File: src/rtl/lexicode_pkg.sv
// Shared lexicode definitions: decoder FSM encoding, popcount and correction radius.
// The generator imports this package too.
package lexicode_pkg;

    typedef enum logic [1:0] {StIdle, StScan, StLast, StOut} dec_state_e;

    localparam int unsigned PopW = 64;

    // Callers zero-extend their N-bit word to PopW before calling.
    function automatic int unsigned popcount(input logic [PopW-1:0] v);
        int unsigned c;
        c = 0;
        for (int i = 0; i < PopW; i++) begin
            c += 32'(v[i]);
        end
        return c;
    endfunction

    function automatic int unsigned radius(input int unsigned min_hd);
        int unsigned m;
        m = (min_hd == 0) ? 1 : min_hd;
        return (m - 1) >> 1;
    endfunction

endpackage

File: src/rtl/lexicode_nd_decoder_if.sv
// Codebook load, received-word, and decode-result channels of the lexicode decoder.
interface lexicode_nd_decoder_if #(
    parameter int unsigned N     = 3,
    parameter int unsigned DEPTH = 1024
);
    localparam int unsigned ADDR_W = $clog2(DEPTH);
    localparam int unsigned HD_W   = $clog2(N + 1);

    logic [HD_W-1:0]   min_hd;
    logic              clr;
    logic              cw_valid;
    logic [N-1:0]      cw_data;
    logic              cw_ready;
    logic              rx_valid;
    logic [N-1:0]      rx_data;
    logic              rx_ready;
    logic              dec_valid;
    logic              dec_ready;
    logic [ADDR_W-1:0] dec_index;
    logic [N-1:0]      dec_code;
    logic [HD_W-1:0]   dec_dist;
    logic              dec_err;
    logic [ADDR_W:0]   cb_len;
    logic              cb_ovf;

    modport master (
        output min_hd, clr, cw_valid, cw_data, rx_valid, rx_data, dec_ready,
        input  cw_ready, rx_ready, dec_valid, dec_index, dec_code, dec_dist, dec_err,
               cb_len, cb_ovf
    );

    modport slave (
        input  min_hd, clr, cw_valid, cw_data, rx_valid, rx_data, dec_ready,
        output cw_ready, rx_ready, dec_valid, dec_index, dec_code, dec_dist, dec_err,
               cb_len, cb_ovf
    );

endinterface

File: src/rtl/lexicode_cb_ram.sv
// Codebook store: one write port, one synchronous read port, read latency 1.
module lexicode_cb_ram #(
    parameter int unsigned WIDTH = 3,
    parameter int unsigned DEPTH = 1024,
    localparam int unsigned ADDR_W = $clog2(DEPTH)
) (
    input  logic              clk,
    input  logic              we,
    input  logic [ADDR_W-1:0] waddr,
    input  logic [WIDTH-1:0]  wdata,
    input  logic              re,
    input  logic [ADDR_W-1:0] raddr,
    output logic [WIDTH-1:0]  rdata
);

    logic [WIDTH-1:0] mem [DEPTH];

    always_ff @(posedge clk) begin
        if (we) begin
            mem[waddr] <= wdata;
        end
        if (re) begin
            rdata <= mem[raddr];
        end
    end

endmodule

File: src/rtl/lexicode_nd_decoder.sv
// Minimum-distance decoder: stores a lexicode codebook and maps each received word to the
// nearest stored codeword (lowest index wins ties), flagging words beyond the correction radius.
module lexicode_nd_decoder
    import lexicode_pkg::*;
#(
    parameter int unsigned N     = 3,
    parameter int unsigned DEPTH = 1024
) (
    input logic                 clk,
    input logic                 rst,
    lexicode_nd_decoder_if.slave bus
);

    localparam int unsigned ADDR_W = $clog2(DEPTH);
    localparam int unsigned HD_W   = $clog2(N + 1);
    localparam int unsigned LEN_W  = ADDR_W + 1;

    dec_state_e        state_q, state_d;
    logic [LEN_W-1:0]  cb_len_q, cb_len_d, scan_len_q, scan_len_d;
    logic              cb_ovf_q, cb_ovf_d;
    logic [N-1:0]      rx_q, rx_d;
    logic [HD_W-1:0]   min_hd_q, min_hd_d;
    logic [ADDR_W-1:0] rd_addr_q, rd_addr_d, cmp_idx_q, cmp_idx_d;
    logic              cmp_en_q, cmp_en_d;
    logic [HD_W-1:0]   best_dist_q, best_dist_d;
    logic [ADDR_W-1:0] best_index_q, best_index_d;
    logic [N-1:0]      best_code_q, best_code_d;
    logic [ADDR_W-1:0] dec_index_q, dec_index_d;
    logic [N-1:0]      dec_code_q, dec_code_d;
    logic [HD_W-1:0]   dec_dist_q, dec_dist_d;
    logic              dec_err_q, dec_err_d;

    logic              ram_we, ram_re;
    logic [N-1:0]      ram_rdata;
    logic [HD_W-1:0]   cand_dist, nxt_dist, radius_w;
    logic [ADDR_W-1:0] nxt_index;
    logic [N-1:0]      nxt_code;
    logic              take;

    lexicode_cb_ram #(
        .WIDTH (N),
        .DEPTH (DEPTH)
    ) u_cb_ram (
        .clk   (clk),
        .we    (ram_we),
        .waddr (cb_len_q[ADDR_W-1:0]),
        .wdata (bus.cw_data),
        .re    (ram_re),
        .raddr (rd_addr_q),
        .rdata (ram_rdata)
    );

    // Index 0 is always taken so a codeword at the maximum distance is still reported.
    assign cand_dist = HD_W'(popcount(PopW'(ram_rdata ^ rx_q)));
    assign take      = cmp_en_q && ((cmp_idx_q == '0) || (cand_dist < best_dist_q));
    assign nxt_dist  = take ? cand_dist : best_dist_q;
    assign nxt_index = take ? cmp_idx_q : best_index_q;
    assign nxt_code  = take ? ram_rdata : best_code_q;
    assign radius_w  = HD_W'(radius(32'(min_hd_q)));

    assign bus.cw_ready  = (state_q == StIdle);
    assign bus.rx_ready  = (state_q == StIdle);
    assign bus.dec_valid = (state_q == StOut);
    assign bus.dec_index = dec_index_q;
    assign bus.dec_code  = dec_code_q;
    assign bus.dec_dist  = dec_dist_q;
    assign bus.dec_err   = dec_err_q;
    assign bus.cb_len    = cb_len_q;
    assign bus.cb_ovf    = cb_ovf_q;

    always_comb begin
        state_d      = state_q;
        cb_len_d     = cb_len_q;
        scan_len_d   = scan_len_q;
        cb_ovf_d     = cb_ovf_q;
        rx_d         = rx_q;
        min_hd_d     = min_hd_q;
        rd_addr_d    = rd_addr_q;
        cmp_idx_d    = cmp_idx_q;
        cmp_en_d     = cmp_en_q;
        best_dist_d  = best_dist_q;
        best_index_d = best_index_q;
        best_code_d  = best_code_q;
        dec_index_d  = dec_index_q;
        dec_code_d   = dec_code_q;
        dec_dist_d   = dec_dist_q;
        dec_err_d    = dec_err_q;
        ram_we       = 1'b0;
        ram_re       = 1'b0;

        unique case (state_q)
            StIdle: begin
                if (bus.clr) begin
                    cb_len_d = '0;
                    cb_ovf_d = 1'b0;
                end else if (bus.cw_valid) begin
                    if (cb_len_q == LEN_W'(DEPTH)) begin
                        cb_ovf_d = 1'b1;
                    end else begin
                        ram_we   = 1'b1;
                        cb_len_d = cb_len_q + LEN_W'(1);
                    end
                end
                if (bus.rx_valid) begin
                    rx_d         = bus.rx_data;
                    min_hd_d     = bus.min_hd;
                    scan_len_d   = cb_len_q;
                    rd_addr_d    = '0;
                    cmp_en_d     = 1'b0;
                    best_dist_d  = '1;
                    best_index_d = '0;
                    best_code_d  = '0;
                    if (cb_len_q == '0) begin
                        dec_index_d = '0;
                        dec_code_d  = '0;
                        dec_dist_d  = '0;
                        dec_err_d   = 1'b1;
                        state_d     = StOut;
                    end else begin
                        state_d = StScan;
                    end
                end
            end
            StScan: begin
                ram_re       = 1'b1;
                cmp_en_d     = 1'b1;
                cmp_idx_d    = rd_addr_q;
                rd_addr_d    = rd_addr_q + ADDR_W'(1);
                best_dist_d  = nxt_dist;
                best_index_d = nxt_index;
                best_code_d  = nxt_code;
                if ({1'b0, rd_addr_q} == scan_len_q - LEN_W'(1)) begin
                    state_d = StLast;
                end
            end
            StLast: begin
                cmp_en_d    = 1'b0;
                dec_index_d = nxt_index;
                dec_code_d  = nxt_code;
                dec_dist_d  = nxt_dist;
                dec_err_d   = (nxt_dist > radius_w);
                state_d     = StOut;
            end
            StOut: begin
                if (bus.dec_ready) begin
                    state_d = StIdle;
                end
            end
            default: state_d = StIdle;
        endcase
    end

    always_ff @(posedge clk) begin
        if (rst) begin
            state_q      <= StIdle;
            cb_len_q     <= '0;
            scan_len_q   <= '0;
            cb_ovf_q     <= 1'b0;
            rx_q         <= '0;
            min_hd_q     <= '0;
            rd_addr_q    <= '0;
            cmp_idx_q    <= '0;
            cmp_en_q     <= 1'b0;
            best_dist_q  <= '1;
            best_index_q <= '0;
            best_code_q  <= '0;
            dec_index_q  <= '0;
            dec_code_q   <= '0;
            dec_dist_q   <= '0;
            dec_err_q    <= 1'b0;
        end else begin
            state_q      <= state_d;
            cb_len_q     <= cb_len_d;
            scan_len_q   <= scan_len_d;
            cb_ovf_q     <= cb_ovf_d;
            rx_q         <= rx_d;
            min_hd_q     <= min_hd_d;
            rd_addr_q    <= rd_addr_d;
            cmp_idx_q    <= cmp_idx_d;
            cmp_en_q     <= cmp_en_d;
            best_dist_q  <= best_dist_d;
            best_index_q <= best_index_d;
            best_code_q  <= best_code_d;
            dec_index_q  <= dec_index_d;
            dec_code_q   <= dec_code_d;
            dec_dist_q   <= dec_dist_d;
            dec_err_q    <= dec_err_d;
        end
    end

endmodule

File: src/flat_wrapper.sv
// flat-port wrapper written by rule: the top's interface ports become plain ports
module lexicode_nd_decoder_flat import lexicode_pkg::*;
#(
    parameter int unsigned N     = 3,
    parameter int unsigned DEPTH = 1024
)
  (clk, rst, bus_min_hd, bus_clr, bus_cw_valid, bus_cw_data, bus_rx_valid, bus_rx_data, bus_dec_ready, bus_cw_ready, bus_rx_ready, bus_dec_valid, bus_dec_index, bus_dec_code, bus_dec_dist, bus_dec_err, bus_cb_len, bus_cb_ovf);
  lexicode_nd_decoder_if #(.N(N), .DEPTH(DEPTH)) bus_i ();
  input logic clk;
  input logic rst;
  input wire logic [$bits(bus_i.min_hd)-1:0] bus_min_hd;
  input wire logic [$bits(bus_i.clr)-1:0] bus_clr;
  input wire logic [$bits(bus_i.cw_valid)-1:0] bus_cw_valid;
  input wire logic [$bits(bus_i.cw_data)-1:0] bus_cw_data;
  input wire logic [$bits(bus_i.rx_valid)-1:0] bus_rx_valid;
  input wire logic [$bits(bus_i.rx_data)-1:0] bus_rx_data;
  input wire logic [$bits(bus_i.dec_ready)-1:0] bus_dec_ready;
  output wire logic [$bits(bus_i.cw_ready)-1:0] bus_cw_ready;
  output wire logic [$bits(bus_i.rx_ready)-1:0] bus_rx_ready;
  output wire logic [$bits(bus_i.dec_valid)-1:0] bus_dec_valid;
  output wire logic [$bits(bus_i.dec_index)-1:0] bus_dec_index;
  output wire logic [$bits(bus_i.dec_code)-1:0] bus_dec_code;
  output wire logic [$bits(bus_i.dec_dist)-1:0] bus_dec_dist;
  output wire logic [$bits(bus_i.dec_err)-1:0] bus_dec_err;
  output wire logic [$bits(bus_i.cb_len)-1:0] bus_cb_len;
  output wire logic [$bits(bus_i.cb_ovf)-1:0] bus_cb_ovf;
  assign bus_i.min_hd = bus_min_hd;
  assign bus_i.clr = bus_clr;
  assign bus_i.cw_valid = bus_cw_valid;
  assign bus_i.cw_data = bus_cw_data;
  assign bus_i.rx_valid = bus_rx_valid;
  assign bus_i.rx_data = bus_rx_data;
  assign bus_i.dec_ready = bus_dec_ready;
  assign bus_cw_ready = bus_i.cw_ready;
  assign bus_rx_ready = bus_i.rx_ready;
  assign bus_dec_valid = bus_i.dec_valid;
  assign bus_dec_index = bus_i.dec_index;
  assign bus_dec_code = bus_i.dec_code;
  assign bus_dec_dist = bus_i.dec_dist;
  assign bus_dec_err = bus_i.dec_err;
  assign bus_cb_len = bus_i.cb_len;
  assign bus_cb_ovf = bus_i.cb_ovf;
  lexicode_nd_decoder #(.N(N), .DEPTH(DEPTH)) u_core (.clk(clk), .rst(rst), .bus(bus_i));
endmodule
File: config.mk
export PLATFORM = asap7
export DESIGN_NAME = lexicode_nd_decoder_flat
export DESIGN_NICKNAME = d
export VERILOG_FILES = /design/src/rtl/lexicode_pkg.sv /design/src/rtl/lexicode_nd_decoder_if.sv /design/src/rtl/lexicode_cb_ram.sv /design/src/rtl/lexicode_nd_decoder.sv /design/src/flat_wrapper.sv
export SDC_FILE = /design/constraint.sdc
export NUM_CORES = 2
export LEC_CHECK = 0
export BUFFER_PORTS_ARGS = -buffer_cell BUFx2_ASAP7_75t_R
export CORE_MARGIN = 0.75
export CORE_UTILIZATION = 40
export CORNER = BC
export CTS_BUF_LIST = BUFx4_ASAP7_75t_R BUFx8_ASAP7_75t_R
export DETAILED_ROUTE_END_ITERATION = 10
export HOLD_SLACK_MARGIN = 3.0
export PLACE_DENSITY_LB_ADDON = 0.15
export SKIP_CTS_REPAIR_TIMING = 1
export SLEW_MARGIN = 20
export SYNTH_ARGS = -nofsm -noshare
export SYNTH_HDL_FRONTEND = slang
export SYNTH_SLANG_ARGS = --single-unit
File: constraint.sdc
# times in ps, capacitances in fF
create_clock -name clk -period 340 [get_ports clk]
set_input_delay 34 -clock clk [delete_from_list [all_inputs] [get_ports clk]]
set_output_delay 34 -clock clk [all_outputs]
set_load 2 [all_outputs]
==> impl_metrics.yaml <==
floorplan:
  num_io_pins: 45
  core-area_sq_um: 5530
  die-area_sq_um: 5770
  initial_utilization_pct: 40.1
  dieHeight_microns: 76.0
  row_count: 275
  die-width_microns: 76.0
power:
  power.static_leakage_nw: 1780
  total_switching_power_mw: 7.14
  comb_power_share_pct: 10.7
  power_per_standard_cell_area_nw_per_um2: 12700
  p_int_mw: 22.8
  total_power_mw: 29.9
  largest_voltage_drop_on_the_vdd_net_v: 0.00477
  seq_power_share_pct: 47.2
  swShare_pct: 23.8
  clock_power_share_pct: 42.1
critical_path:
  cp-end-kind: "flip-flop"
  setup.reg_to_reg.worst_slack_ps: -51
  critical_path_peak_fanout: 46
  worst_setup_path_category: "reg -> reg"
  worstPathArrival_ps: 494
  critPathRequiredTime_ps: 444
  worst_setup_path_start_kind: "flip-flop"
yosys:
  yosys_register_bits: 3157
  post_synth_inst_count: 18067
  postSynth.topFlopCell: "DFFHQNx1_ASAP7_75t_R"
  syn_area_per_cell_sq_um: 0.123
  synth.net_count: 18082
  synth.lib_cells_used.distinct: 45
  post-synth-top-area-fraction_pct: 41.5
  ys_top_cells_by_count: "NAND2x1_ASAP7_75t_R, DFFHQNx1_ASAP7_75t_R, AO21x1_ASAP7_75t_R"
  netlist_top_cells_area: "DFFHQNx1_ASAP7_75t_R, NAND2x1_ASAP7_75t_R, OA211x2_ASAP7_75t_R, AO21x1_ASAP7_75t_R, OA21x2_ASAP7_75t_R"
  netlist_area_sq_um: 2220
  synthArstFlopShare_pct: 0
  synth.yosys.seq_area_share_pct: 41.5
  synth.largest_area_cell: "DFFHQNx1_ASAP7_75t_R"
  library_cell_with_the_highest_instance_count_after_synthesis: "NAND2x1_ASAP7_75t_R"
  synth-warning-count: 1
timing:
  finalHoldViolations: 0
  finalSetupViolCount: 3
  final_max_slew_viol_count: 0
  hold-worst-slack_ps: 22.4
  worst_slack_ps: -50.6
  worst_pin_slew_ps: 274
  finalClockSkew_ps: 8.64
  fraction_of_the_cycle_the_final_worst_path_needs_pct: 115
  layout_min_cycle_time_ps: 391
  rsz_0062_raised_after_global_routing: "yes"
  max_slew_margin_pct: 14.5
  maxClockFrequency_ghz: 2.56
  final.setup.tns_ps: -145
routing:
  via_count: 167167
  drc_errors: 0
  wl_per_cell_microns: 3.49
  drt_first_iter_violations: 4232
  route.final.wire_length_microns: 67100
  detailedRoute.firstPassIterationCount: 6
  routed_antenna_nets: 0
  vias_per_cell: 8.70
final_layout:
  finalNetCount: 18128
  n_antenna_cell: 0
  area_growth_pct: 6.45
  final_layout_size_suffix_gt1_share_pct: 28.6
  fin_cells: 19220
  final_util_pct: 42.7
  fin_area_sq_um: 2360
global_route:
  wire_length_of_the_first_global_routing_pass_microns: 92400
  grt_util_all_layers_pct: 13.2
  grt_max_degree: 85
  first_global_vias: 136114
  overflow: 0
place:
  dpl_worst_slack_ps: -67.3
  numPlacedInstances: 18460
  place_congestion: 0.603
  detailed_place.area_sq_um: 2250
  hpwlAfterDp_microns: 45500
  port_buffers: 44
clocking:
  tritoncts: "built"
  h-tree-depth: 5
  insertion_delay_to_the_later_sink_of_the_worst_skew_pair_ps: 109
  cts.clk_slew.worst_paths_ps: 12
  cts_root_buf: "BUFx8_ASAP7_75t_R"
  tritoncts.num_buffers: 378
  cts.sink_count: 3157
  clockBufferDepth: 4
status:
  run_status: "finished with violations"
  violations: "setup timing"
job:
  cap_violations: 0
min_path:
  worst_hold_path_type: "in -> reg"
==> cell usage in the layout, fill, tap and decap left out, types with 127 or more instances in the layout <==
master	n
BUFx3_ASAP7_75t_R	677
BUFx8_ASAP7_75t_R	475
NAND2x1_ASAP7_75t_R	3845
BUFx6f_ASAP7_75t_R	371
OA21x2_ASAP7_75t_R	1498
OA211x2_ASAP7_75t_R	1520
BUFx4_ASAP7_75t_R	138
NOR2x1_ASAP7_75t_R	380
DFFHQNx1_ASAP7_75t_R	3151
OR3x1_ASAP7_75t_R	438
AND2x2_ASAP7_75t_R	129
INVx1_ASAP7_75t_R	1547
BUFx2_ASAP7_75t_R	127
AO21x1_ASAP7_75t_R	2021
AND3x1_ASAP7_75t_R	1541
==> power groups by stage <==
stage	Combinational [mW]	Sequential (mW)	Clock, mW
after floorplan	2.46	14.6	0
after global placement	3.11	14.6	0
after global routing	3.28	14.1	13.1
final	3.19	14.1	12.6
after detailed placement	3.10	14.6	0
after CTS	3.11	14.1	12.6
==> sequential cells by signal, indices dropped and copies added, names as in the netlist, 3 cells and up <==
name                   cells
u_core.u_cb_ram.mem     3072
u_core.bus.dec_code        3
u_core.best_code_q         3
u_core.bus.cb_len         11
u_core.best_index_q       10
u_core.u_cb_ram.rdata      3
u_core.scan_len_q         11
u_core.rx_q                3
u_core.rd_addr_q          10
u_core.cmp_idx_q          10
u_core.bus.dec_index      10
==> worst paths after layout <==
check,start,end,cells past startpoint
worst max-delay path,u_core.rd_addr_q[0],u_core.u_cb_ram.rdata[1],12
worst min-delay path,bus_cw_data[1],u_core.u_cb_ram.mem[181][1],5
worst max register to register,u_core.rd_addr_q[0],u_core.u_cb_ram.rdata[1],12
worst min register to register,u_core.u_cb_ram.mem[774][0],u_core.u_cb_ram.mem[774][0],2
==> logic make-up after synthesis <==
logic type / count (synthesis) / share of synthesized area, %
simple gates: 6552 / 25.9
compound gates: 5255 / 24.3
flops: 3157 / 41.5
buf+inv: 3085 / 8.16
xor+xnor: 16 / 0.116
fa+ha+maj: 2 / 0.0151
==> area by class of cell <==
class	count	area (sq um)
Fill cell	27180	3170
Multi-Input combinational cell	11825	1120
Sequential cell	3157	921
Timing Repair Buffer	1199	127
Clock buffer	609	96.6
Inverter	1552	68.1
Tap cell	827	24.1
Clock inverter	51	4.40
==> critical path: stages (launching register included) <==
cell                  delay, ps
DFFHQNx3_ASAP7_75t_R         53
BUFx12f_ASAP7_75t_R          16
BUFx3_ASAP7_75t_R            19
BUFx3_ASAP7_75t_R            16
BUFx10_ASAP7_75t_R           19
NAND2x1_ASAP7_75t_R          16
OA211x2_ASAP7_75t_R          32
OR3x1_ASAP7_75t_R            22
AO33x2_ASAP7_75t_R           29
OR4x1_ASAP7_75t_R            34
AO33x2_ASAP7_75t_R           31
OA211x2_ASAP7_75t_R          32
OR4x1_ASAP7_75t_R            27
==> metal layers <==
metal | vias up | global-route usage, % | wire (microns)
M6 | 4 | 0.00106 | 2
M3 | 9552 | 26.3 | 31700
M7 | - | 0.0814 | 48
M5 | 6 | 2.03 | 1510
M2 | 95723 | 33.0 | 27400
M4 | 943 | 3.00 | 6460
M1 | 60939 | - | -
Power figures use the tool's default switching activity.
